`config.mk`:
```
export PLATFORM = ihp-sg13g2
export DESIGN_NAME = bitstream_packer_flat
export DESIGN_NICKNAME = d
export VERILOG_FILES = /design/src/rtl/prores_pkg.sv /design/src/rtl/bitstream_packer_if.sv /design/src/rtl/bitstream_packer_bit_append.sv /design/src/rtl/bitstream_packer.sv /design/src/flat_wrapper.sv
export SDC_FILE = /design/constraint.sdc
export NUM_CORES = 1
export LEC_CHECK = 0
export BUFFER_PORTS_ARGS = -buffer_cell sg13g2_buf_2
export CORE_MARGIN = 20
export CORE_UTILIZATION = 54
export DETAILED_ROUTE_END_ITERATION = 10
export PLACE_DENSITY = 0.79
export SYNTH_ARGS = -nofsm -noshare
export SYNTH_HDL_FRONTEND = slang
export SYNTH_SLANG_ARGS = --single-unit
```
`constraint.sdc`:
```
create_clock -name clock -period 2.4 [get_ports clock]
set_input_delay 0.36 -clock clock [delete_from_list [all_inputs] [get_ports clock]]
set_output_delay 0.36 -clock clock [all_outputs]
set_load 0.005 [all_outputs]
```
`src/rtl/prores_pkg.sv`:
```
// Shared constants, state encoding and helpers for the bit-stream packer.
package prores_pkg;

    localparam int unsigned WORD_BITS     = 32;
    localparam int unsigned BUF_BITS      = 64;
    localparam int unsigned MAX_CODE_BITS = 32;
    localparam int unsigned FILL_W        = 6;   // fill count 0..63
    localparam int unsigned LEN_W         = 7;   // examined code-length bits
    localparam int unsigned CNT_W         = 3;   // byte count 1..4

    typedef enum logic {
        RUN   = 1'b0,
        DRAIN = 1'b1
    } packer_state_t;

    // One output-memory write payload.
    typedef struct packed {
        logic [WORD_BITS-1:0] data;
        logic [CNT_W-1:0]     byte_cnt;
    } wr_word_t;

    // Round a bit count up to the next byte boundary.
    function automatic logic [LEN_W-1:0] pad_to_byte(input logic [LEN_W-1:0] bits);
        return (bits + LEN_W'(7)) & ~LEN_W'(7);
    endfunction

endpackage

```
`src/rtl/bitstream_packer_if.sv`:
```
// Code-stream input and memory-write output bundle of the bit-stream packer.
//   master: drives start/start_addr/enable/val/size_of_bit/flush, observes writes
//   slave : the packer itself
interface bitstream_packer_if #(
    parameter int unsigned ADDR_W = 32
);

    logic              start;
    logic [ADDR_W-1:0] start_addr;
    logic              enable;
    logic [63:0]       val;
    logic [63:0]       size_of_bit;
    logic              flush;

    logic              wr_en;
    logic [ADDR_W-1:0] wr_addr;
    logic [31:0]       wr_data;
    logic [2:0]        wr_byte_cnt;
    logic [ADDR_W-1:0] bytes_written;
    logic              busy;
    logic              done;
    logic              error;

    modport master (
        output start, start_addr, enable, val, size_of_bit, flush,
        input  wr_en, wr_addr, wr_data, wr_byte_cnt, bytes_written, busy, done, error
    );

    modport slave (
        input  start, start_addr, enable, val, size_of_bit, flush,
        output wr_en, wr_addr, wr_data, wr_byte_cnt, bytes_written, busy, done, error
    );

endinterface

```
`src/rtl/bitstream_packer_bit_append.sv`:
```
// bit_append: merge a right-justified code of len bits into a left-justified
// bit buffer directly below the fill bits already present.
//   buf_in/fill_in  : current buffer and number of valid MSBs (fill_in < 32)
//   val/len         : code value (bits at/above len ignored), length 0..32
//   buf_out/fill_out: merged buffer and new fill
module bit_append
    import prores_pkg::*;
(
    input  logic [BUF_BITS-1:0] buf_in,
    input  logic [FILL_W-1:0]   fill_in,
    input  logic [BUF_BITS-1:0] val,
    input  logic [FILL_W-1:0]   len,
    output logic [BUF_BITS-1:0] buf_out,
    output logic [FILL_W-1:0]   fill_out
);

    logic [BUF_BITS-1:0] mask;
    logic [BUF_BITS-1:0] code;
    logic [LEN_W-1:0]    shift_amt;

    // Mask off value bits above len, then place the code so its MSB lands at 63-fill.
    always_comb begin
        mask      = (len == '0) ? '0
                                : ({BUF_BITS{1'b1}} >> (LEN_W'(BUF_BITS) - LEN_W'(len)));
        code      = val & mask;
        shift_amt = LEN_W'(BUF_BITS) - LEN_W'(fill_in) - LEN_W'(len);
        buf_out   = buf_in | (code << shift_amt);
        fill_out  = fill_in + len;
    end

endmodule

```
`src/rtl/bitstream_packer.sv`:
```
// bitstream_packer: packs variable-length codes MSB-first into big-endian
// 32-bit memory words, pads to a byte boundary on flush and drains.
//   clock, reset_n : rising-edge clock, asynchronous active-low reset
//   bus (slave)    : start/start_addr/enable/val/size_of_bit/flush in;
//                    wr_en/wr_addr/wr_data/wr_byte_cnt/bytes_written/busy/done/error out
module bitstream_packer
    import prores_pkg::WORD_BITS, prores_pkg::BUF_BITS, prores_pkg::FILL_W,
           prores_pkg::LEN_W, prores_pkg::CNT_W, prores_pkg::packer_state_t,
           prores_pkg::RUN, prores_pkg::DRAIN, prores_pkg::wr_word_t,
           prores_pkg::pad_to_byte;
#(
    parameter int unsigned ADDR_W        = 32,
    parameter int unsigned MAX_CODE_BITS = 32
) (
    input logic               clock,
    input logic               reset_n,
    bitstream_packer_if.slave bus
);

    packer_state_t       state_q, state_d;
    logic [BUF_BITS-1:0] buf_q, buf_d;
    logic [FILL_W-1:0]   fill_q, fill_d;
    logic [ADDR_W-1:0]   base_q, base_d;
    logic [ADDR_W-1:0]   bw_q, bw_d;
    logic                error_q, error_d;
    logic                busy_q, busy_d;
    logic                done_q, done_d;
    logic                wr_en_q, wr_en_d;
    logic [ADDR_W-1:0]   wr_addr_q, wr_addr_d;
    wr_word_t            wr_q, wr_d;

    // start view: everything as if cleared this cycle when start is high
    packer_state_t       cur_state;
    logic [BUF_BITS-1:0] cur_buf;
    logic [FILL_W-1:0]   cur_fill;
    logic [ADDR_W-1:0]   cur_base;
    logic [ADDR_W-1:0]   cur_bw;
    logic                cur_error;
    logic                cur_busy;

    logic [LEN_W-1:0]    code_len;
    logic                code_ok;
    logic [BUF_BITS-1:0] app_buf, sel_buf;
    logic [FILL_W-1:0]   app_fill, sel_fill;
    logic [LEN_W-1:0]    pad_fill;
    logic                unused_size_hi;

    assign code_len       = bus.size_of_bit[LEN_W-1:0];
    assign unused_size_hi = ^bus.size_of_bit[63:LEN_W];

    // Start takes priority: it clears state and latches the new base address.
    always_comb begin
        cur_state = bus.start ? RUN               : state_q;
        cur_buf   = bus.start ? '0                : buf_q;
        cur_fill  = bus.start ? '0                : fill_q;
        cur_base  = bus.start ? bus.start_addr    : base_q;
        cur_bw    = bus.start ? '0                : bw_q;
        cur_error = bus.start ? 1'b0              : error_q;
        cur_busy  = bus.start ? 1'b0              : busy_q;
        code_ok   = bus.enable && (code_len != '0) && (code_len <= LEN_W'(MAX_CODE_BITS));
    end

    bit_append u_bit_append (
        .buf_in   (cur_buf),
        .fill_in  (cur_fill),
        .val      (bus.val),
        .len      (code_len[FILL_W-1:0]),
        .buf_out  (app_buf),
        .fill_out (app_fill)
    );

    // Next-state, emit and counter logic.
    always_comb begin
        state_d   = cur_state;
        buf_d     = cur_buf;
        fill_d    = cur_fill;
        base_d    = cur_base;
        bw_d      = cur_bw;
        error_d   = cur_error;
        busy_d    = 1'b0;
        done_d    = 1'b0;
        wr_en_d   = 1'b0;
        wr_addr_d = '0;
        wr_d      = '0;
        sel_buf   = cur_buf;
        sel_fill  = cur_fill;
        pad_fill  = '0;

        if (cur_state == DRAIN) begin
            // Second word of a drain; fill holds the padded remainder (8..32 bits).
            if (bus.enable || bus.flush) error_d = 1'b1;
            wr_en_d       = 1'b1;
            wr_addr_d     = cur_base + cur_bw;
            wr_d.data     = cur_buf[BUF_BITS-1 -: WORD_BITS];
            wr_d.byte_cnt = CNT_W'(cur_fill >> 3);
            bw_d          = cur_bw + ADDR_W'(wr_d.byte_cnt);
            done_d        = 1'b1;
            busy_d        = 1'b1;
            buf_d         = '0;
            fill_d        = '0;
            state_d       = RUN;
        end else if (cur_busy) begin
            // Drain just completed; inputs are still illegal this cycle.
            if (bus.enable || bus.flush) error_d = 1'b1;
        end else begin
            if (bus.enable && (code_len > LEN_W'(MAX_CODE_BITS))) error_d = 1'b1;
            if (code_ok) begin
                sel_buf  = app_buf;
                sel_fill = app_fill;
            end
            buf_d  = sel_buf;
            fill_d = sel_fill;

            if (bus.flush) begin
                pad_fill = pad_to_byte(LEN_W'(sel_fill));
                done_d   = (pad_fill <= LEN_W'(WORD_BITS));
                if (pad_fill != '0) begin
                    wr_en_d   = 1'b1;
                    wr_addr_d = cur_base + cur_bw;
                    wr_d.data = sel_buf[BUF_BITS-1 -: WORD_BITS];
                    if (pad_fill <= LEN_W'(WORD_BITS)) begin
                        wr_d.byte_cnt = CNT_W'(pad_fill >> 3);
                        buf_d         = '0;
                        fill_d        = '0;
                    end else begin
                        wr_d.byte_cnt = CNT_W'(4);
                        buf_d         = sel_buf << WORD_BITS;
                        fill_d        = FILL_W'(pad_fill - LEN_W'(WORD_BITS));
                        state_d       = DRAIN;
                    end
                    bw_d = cur_bw + ADDR_W'(wr_d.byte_cnt);
                end
            end else if (sel_fill >= FILL_W'(WORD_BITS)) begin
                wr_en_d       = 1'b1;
                wr_addr_d     = cur_base + cur_bw;
                wr_d.data     = sel_buf[BUF_BITS-1 -: WORD_BITS];
                wr_d.byte_cnt = CNT_W'(4);
                bw_d          = cur_bw + ADDR_W'(4);
                buf_d         = sel_buf << WORD_BITS;
                fill_d        = sel_fill - FILL_W'(WORD_BITS);
            end
        end
    end

    // State and output registers.
    always_ff @(posedge clock or negedge reset_n) begin
        if (!reset_n) begin
            state_q   <= RUN;
            buf_q     <= '0;
            fill_q    <= '0;
            base_q    <= '0;
            bw_q      <= '0;
            error_q   <= 1'b0;
            busy_q    <= 1'b0;
            done_q    <= 1'b0;
            wr_en_q   <= 1'b0;
            wr_addr_q <= '0;
            wr_q      <= '0;
        end else begin
            state_q   <= state_d;
            buf_q     <= buf_d;
            fill_q    <= fill_d;
            base_q    <= base_d;
            bw_q      <= bw_d;
            error_q   <= error_d;
            busy_q    <= busy_d;
            done_q    <= done_d;
            wr_en_q   <= wr_en_d;
            wr_addr_q <= wr_addr_d;
            wr_q      <= wr_d;
        end
    end

    assign bus.wr_en         = wr_en_q;
    assign bus.wr_addr       = wr_addr_q;
    assign bus.wr_data       = wr_q.data;
    assign bus.wr_byte_cnt   = wr_q.byte_cnt;
    assign bus.bytes_written = bw_q;
    assign bus.busy          = busy_q;
    assign bus.done          = done_q;
    assign bus.error         = error_q;

endmodule

```
`src/flat_wrapper.sv`:
```
// flat-port wrapper written by rule: the top's interface ports become plain ports
module bitstream_packer_flat import prores_pkg::WORD_BITS, prores_pkg::BUF_BITS, prores_pkg::FILL_W,
           prores_pkg::LEN_W, prores_pkg::CNT_W, prores_pkg::packer_state_t,
           prores_pkg::RUN, prores_pkg::DRAIN, prores_pkg::wr_word_t,
           prores_pkg::pad_to_byte;
#(
    parameter int unsigned ADDR_W        = 32,
    parameter int unsigned MAX_CODE_BITS = 32
)
  (clock, reset_n, bus_start, bus_start_addr, bus_enable, bus_val, bus_size_of_bit, bus_flush, bus_wr_en, bus_wr_addr, bus_wr_data, bus_wr_byte_cnt, bus_bytes_written, bus_busy, bus_done, bus_error);
  bitstream_packer_if #(.ADDR_W(ADDR_W)) bus_i ();
  input logic clock;
  input logic reset_n;
  input wire logic [$bits(bus_i.start)-1:0] bus_start;
  input wire logic [$bits(bus_i.start_addr)-1:0] bus_start_addr;
  input wire logic [$bits(bus_i.enable)-1:0] bus_enable;
  input wire logic [$bits(bus_i.val)-1:0] bus_val;
  input wire logic [$bits(bus_i.size_of_bit)-1:0] bus_size_of_bit;
  input wire logic [$bits(bus_i.flush)-1:0] bus_flush;
  output wire logic [$bits(bus_i.wr_en)-1:0] bus_wr_en;
  output wire logic [$bits(bus_i.wr_addr)-1:0] bus_wr_addr;
  output wire logic [$bits(bus_i.wr_data)-1:0] bus_wr_data;
  output wire logic [$bits(bus_i.wr_byte_cnt)-1:0] bus_wr_byte_cnt;
  output wire logic [$bits(bus_i.bytes_written)-1:0] bus_bytes_written;
  output wire logic [$bits(bus_i.busy)-1:0] bus_busy;
  output wire logic [$bits(bus_i.done)-1:0] bus_done;
  output wire logic [$bits(bus_i.error)-1:0] bus_error;
  assign bus_i.start = bus_start;
  assign bus_i.start_addr = bus_start_addr;
  assign bus_i.enable = bus_enable;
  assign bus_i.val = bus_val;
  assign bus_i.size_of_bit = bus_size_of_bit;
  assign bus_i.flush = bus_flush;
  assign bus_wr_en = bus_i.wr_en;
  assign bus_wr_addr = bus_i.wr_addr;
  assign bus_wr_data = bus_i.wr_data;
  assign bus_wr_byte_cnt = bus_i.wr_byte_cnt;
  assign bus_bytes_written = bus_i.bytes_written;
  assign bus_busy = bus_i.busy;
  assign bus_done = bus_i.done;
  assign bus_error = bus_i.error;
  bitstream_packer #(.ADDR_W(ADDR_W), .MAX_CODE_BITS(MAX_CODE_BITS)) u_core (.clock(clock), .reset_n(reset_n), .bus(bus_i));
endmodule
```
==> results.toml, run 1 <==
[floorplan]
coreArea_um2 = 57840
start_util_pct = 55.21
core.rowCount = 63
num_tap_cells = 0
die_w_um = 283.2
boundaryPins = 268
die_area_um2 = 80190
dieHeight_um = 283.2

[clock_tree]
clock_path_buffers = 3
clock_latency_ps = 310
cts.sinks = 206
cts_root_buffer = "buf_8"
htree_levels = 2
cts_tree = "done"
clkSlewWorstSetupHoldPaths_ps = 30
cts_buffers = 31

[power_and_ir_drop]
p_leak_nw = 1482
power.share.combinational_pct = 23.7
seqPwrFrac_pct = 48.6
pwr-share-clk_pct = 27.6
p_sw_w = 0.002417
vdd_drop_max_mv = 8.225
p_sw_share_pct = 23.49
power.density_nw_per_um2 = 270.5
intPower_w = 0.007871
power_w = 0.01029

[flow_run]
maxCapViolations = 0

[drt]
wl_metal3_um = 37430
drt-initial-drc-count = 1605
route.detailed.drc = 0
metal2_length_um = 38100
ant_nets = 0
wl_um = 83650
vias = 19760
wl_metal4_um = 7888
dr.max_layer_used = "Metal5"
first_pass_iters = 5
wire_per_inst_um = 28.79
via_per_inst = 6.803

[min_path]
hold_class = "in -> reg"
worstHoldStart = "bus_start_addr[26]"

[synthesis]
syn_inst = 2334
yosys-top-cells-area = "dfrbpq_1 32%, o21ai_1 7.0%, mux2_1 5.2%"
synth_top_area_share_pct = 31.60
ys_types = 41
synth.avg_cell_area_um2 = 13.68
syn-num-nets = 2499
synthTopCellsByCount = "247 x o21ai_1, 217 x nor2_1, 215 x nand2_1"
synth_area_um2 = 31940
yosys_warnings = 1
ys.flop_type = "dfrbpq_1"
ys_seq_area_share_pct = 31.60
yosysMostFrequentCell = "o21ai_1"
ys_ff_latch = 206
yosys.area.top_type = "dfrbpq_1"

[critical_path]
slowest_stage = "o21ai_1"
worstSetupPathType = "reg -> reg"
required_ps = 2570
rr_startpoint = "u_core.fill_q[2]"
cp.arrival_ps = 2560
cp_cell_sequence = "buf_1, nand2_1, nor2_1, a221oi_1, o21ai_1, buf_1, buf_1, nand3b_1, nand4_1, or2_2, buf_1, nand4_1, nand4_1, buf_4, a22oi_1, o21ai_1"
worstSetupEndpointType = "flop"
critPathMaxStageDelay_ps = 260
r2r_slack_ps = 4
cp_common_cell = "buf_1"
crit_fanout = 7
cp-startpoint = "u_core.fill_q[2]"
start_kind = "flop"

[layout]
instances_no_fill = 2905
area_growth_pct = 19.14
n_antenna_cell = 0
finalNetCount = 3069
drive_gt1_share_pct = 15.97

[global_route]
grt_max_degree = 9
overflow = 0
grt_pass1_vias = 18710
antenna_found_initial = 0
grt_pass1_wl_um = 128300
grt_usage_pct = 13.23

[timing]
worstMarginPinSlew_ps = 443.9
hold_violations = 0
max_freq_mhz = 417.4
setup_viol = 0
fanout_violations = 0
min_period_ps = 2396
rsz0062_at_grt = "true"
slew_headroom_pct = 82.30
skew_ps = 14.94
period_share_pct = 99.82
maxSlewViolCount = 0

[placement]
globalplace.congestion = 0.5710
place_hpwl_um = 68930
portBuffers = 201
dp_cells = 2842

[status]
status = "finished, final reports clean"
power by group through the flow:
stage / Clock (W) / Sequential (W) / Combinational [W]
CTS: 0.00285 / 0.00500 / 0.00238
finish: 0.00284 / 0.00500 / 0.00244
global placement: 0 / 0.00503 / 0.00230
floorplan: 0 / 0.00499 / 0.00148
global route: 0.00297 / 0.00502 / 0.00262
detailed placement: 0 / 0.00504 / 0.00237
stage by stage:
step / cell area (um^2) / util, % / hold WS, ps / TNS (ps) / setup WS [ps]
floorplan: 31940 / - / 260.5 / 0 / 40.12
global placement: 36360 / 62.87 / 284.0 / -965.2 / -162.0
detailed placement: 36380 / 62.90 / 287.3 / -11820 / -242.3
CTS: 37780 / 65.31 / 212.6 / 0 / 38.46
global route: 38050 / 65.78 / 218.7 / -713.4 / -74.00
finish: 38050 / 65.78 / 238.7 / 0 / 4.400
worst paths after layout:
check / cells past startpoint / to
min in group asynchronous: 1 / u_core.bus.wr_en
min reg2reg: 2 / u_core.buf_q[9]
min: 3 / u_core.base_q[26]
max: 16 / u_core.buf_q[56]
max reg2reg: 16 / u_core.buf_q[56]
max in group asynchronous: 4 / u_core.buf_q[45]
cell usage in the layout, fill, tap and decap left out, types with 27 or more instances in the layout:
| cell type | netlist | layout |
|---|---|---|
| a21o_1 | 63 | 63 |
| nor2_1 | 217 | 215 |
| mux2_1 | 91 | 91 |
| buf_2 | 88 | 310 |
| dfrbpq_1 | 206 | 202 |
| xnor2_1 | 60 | 60 |
| o21ai_1 | 247 | 247 |
| or3_1 | 27 | 27 |
| nor2b_1 | 46 | 43 |
| nand2b_1 | 34 | 34 |
| nor3_1 | 63 | 62 |
| nand3_1 | 90 | 90 |
| buf_16 | 1 | 31 |
| or2_1 | 30 | 29 |
| a221oi_1 | 44 | 44 |
| a21oi_1 | 170 | 169 |
| a22oi_1 | 98 | 98 |
| inv_1 | 97 | 97 |
| buf_8 | 20 | 54 |
| mux4_1 | 29 | 29 |
| nand2_1 | 215 | 215 |
| and2_1 | 55 | 55 |
| buf_4 | 56 | 32 |
| buf_1 | 146 | 454 |
worst max-delay path: cells and delay by family, from the launching register on:
family                 cells  cell delay, ps
DFF                        1             250
buffers and inverters      5             580
AOI/OAI and AO/OA          4             480
and+or+nand+nor            7             930
sequential cells by signal (all words and copies together), names as in the netlist:
register,count
u_core.buf_q,64
u_core.base_q,32
u_core.bus.bytes_written,32
u_core.bus.wr_addr,32
u_core.bus.wr_data,32
u_core.fill_q,6
u_core.bus.wr_byte_cnt,3
u_core.bus.busy,1
u_core.bus.done,1
u_core.bus.error,1
u_core.bus.wr_en,1
u_core.state_q,1
what timing repair did:
action | 4_1_cts | 5_1_grt
hold buffers | 0 | 0
pin swaps | 0 | 28
setup endpoints to repair | 7 | 93
gates resized for setup | 1 | 20
setup buffers | 0 | 29
kinds of logic after synthesis:
group / Yosys count / synth area share (%)
compound gates: 625 / 19.82
xor+xnor: 83 / 3.773
buf+inv: 411 / 11.74
flops: 206 / 31.60
mux: 120 / 8.631
simple gates: 889 / 24.43
layer usage:
metal / global-route usage [%] / up-vias
Metal3: 21.09 / 1324
Metal5: 0.02559 / -
Metal2: 31.88 / 9028
Metal4: 1.163 / 27
Metal1: - / 9383
final cells by class:
class / count / area (um^2)
clock buffer: 33 / 1388
clock inverter: 1 / 7.258
fill: 2941 / 19790
inverter: 100 / 560.7
multi-input combinational: 1717 / 18130
sequential: 206 / 10100
timing repair buffer: 848 / 7864
Power figures use the tool's default switching activity.
==> run 2, diff against run 1 <==
Settings changed: CAP_MARGIN set to 20, CORE_UTILIZATION 54 to 50, PLACE_DENSITY 0.79 to 0.74.
==> run 2 against run 1 <==
Effect of this change: critical path type is now in -> reg; highest routed layer unchanged; clock power is essentially flat; worst setup slack improved by 61 ps; cell count is 1.8% higher; hold slack got worse by 1.7 ps; via count is 0.33% higher; total power rose by 0.47%; sequential power hardly changed; register-to-register slack improved by 90 ps; critical path depth unchanged; clock skew grew 0.92 ps; combinational power about the same.
==> results.toml, run 2 (synthesis results as in run 1) <==
[global_route]
grt_pass1_wl_um = 129300
use_metal2_pct = 30.88
grt_max_degree = 9
gr-max-usage-layer = "Metal2"
overflow = 0
grt_usage_pct = 12.63
grt_pass1_vias = 18660
grt_util_metal4_pct = 0.5939
antenna_found_initial = 0
grtUsagemetal3_pct = 20.21

[layout]
largest_reg_flops = 64
finalNetCount = 3120
largest-register = "u_core.buf_q"
final_common_cell = "buf_1"
finalInstanceArea_um2 = 38340
nFillCells = 3351
utilization_pct = 60.87
n_antenna_cell = 0
area_growth_pct = 20.06
drive_gt1_share_pct = 15.93
layout_common_cells = "505 x buf_1, 320 x buf_2, 247 x o21ai_1"

[timing]
min_period_ps = 2335
period_share_pct = 97.29
tns_ps = 0
slew_headroom_pct = 77.01
hold_violations = 0
maxSlewViolCount = 0
setup_viol = 0
fanout_violations = 0
skew_ps = 15.86
worstMarginPinSlew_ps = 576.4
max_freq_mhz = 428.3

[min_path]
hold_class = "in -> reg"

[critical_path]
start_kind = "input port"
cp.arrival_ps = 2520
required_ps = 2580
crit_fanout = 8
worstSetupPathType = "in -> reg"
worstSetupEndpointType = "flop"

[clock_tree]
cts_root_buffer = "buf_8"
cts_buffers = 31
clkSlewWorstSetupHoldPaths_ps = 30
htree_levels = 2
cts.sinks = 206
clock_path_buffers = 3
cts_tree = "done"
clock_latency_ps = 310

[drt]
wire_per_inst_um = 28.81
first_pass_iters = 5
wl_um = 85160
vias = 19830
metal2_length_um = 39330
via_per_inst = 6.708
wl_metal3_um = 38450
drt-initial-drc-count = 1596
wl_metal4_um = 7130
ant_nets = 0
route.detailed.drc = 0

[floorplan]
core.rowCount = 66
die_w_um = 292.7
dieHeight_um = 292.7
boundaryPins = 268
num_tap_cells = 0
coreArea_um2 = 62990
die_area_um2 = 85690
start_util_pct = 50.70

[power_and_ir_drop]
seqPwrFrac_pct = 48.4
power.share.combinational_pct = 23.9
p_sw_share_pct = 23.79
p_sw_w = 0.002459
power.density_nw_per_um2 = 269.6
power_w = 0.01034
p_leak_nw = 1788
vdd_drop_max_mv = 6.111
pwr-share-clk_pct = 27.7
intPower_w = 0.007877

[placement]
placed_cell_area_um2 = 36700
portBuffers = 201
place_hpwl_um = 70340
globalplace.congestion = 0.5616

[flow_run]
maxCapViolations = 0

[status]
status = "finished, final reports clean"
[run 2: final timing paths]
kind,start,end,slack (ps),depth (start not counted)
max in group asynchronous,reset_n,u_core.buf_q[36],1350,4
min in group asynchronous,reset_n,u_core.bus.wr_en,450,2
worst max-delay path,bus_size_of_bit[1],u_core.buf_q[28],70,16
worst min-delay path,bus_start_addr[10],u_core.base_q[10],240,3
worst max register to register,u_core.fill_q[3],u_core.buf_q[28],90,14
worst min register to register,u_core.buf_q[9],u_core.buf_q[9],300,2
[run 2: timing repair]
item,4_1_cts,5_1_grt
hold buffers,0,0
setup endpoints to repair,3,99
setup buffers,0,17
gates resized for setup,2,21
pin swaps,0,23
hold endpoints to repair,0,0
[run 2: final cells by class]
cell class	instances	area (um^2)	area share, %
Multi-Input combinational cell	1717	18180	47.41
Clock inverter	1	7.258	0.01893
Sequential cell	206	10100	26.33
Timing Repair Buffer	899	8112	21.16
Inverter	100	560.7	1.462
Clock buffer	33	1388	3.620
[run 2: power by group through the flow]
| stage | registers [W] | logic, W | clock network, W |
|---|---|---|---|
| floorplan | 0.00499 | 0.00148 | 0 |
| global placement | 0.00504 | 0.00232 | 0 |
| detailed placement | 0.00504 | 0.00238 | 0 |
| CTS | 0.00500 | 0.00240 | 0.00288 |
| global route | 0.00502 | 0.00265 | 0.00299 |
| finish | 0.00501 | 0.00247 | 0.00286 |
[run 2: metrics by stage]
stage / std cells / worst slack (ps) / hold slack [ps]
final: 2956 / 65.09 / 237.0
after detailed placement: 2905 / -298.8 / 294.6
after floorplan: 2334 / 40.12 / 260.5
after CTS: 2939 / 19.65 / 200.9
after global routing: 2956 / -31.71 / 199.1
after global placement: 2901 / -140.8 / 293.5
[run 2: critical path, stage by stage]
cell,delay [ps]
buf_2,110
buf_2,120
and2_1,120
or2_1,140
a221oi_1,180
o21ai_1,180
buf_8,120
or3_1,170
nand2_2,80
buf_2,90
buf_1,180
or3_1,170
nand4_1,230
buf_1,140
a22oi_1,90
nor2_1,40
[run 2: metal layers]
| layer | share of wire [%] | vias to the layer above |
|---|---|---|
| Metal4 | 8.4 | 37 |
| Metal3 | 45 | 1201 |
| Metal2 | 46 | 9110 |
| Metal1 | - | 9480 |
| Metal5 | 0.29 | - |
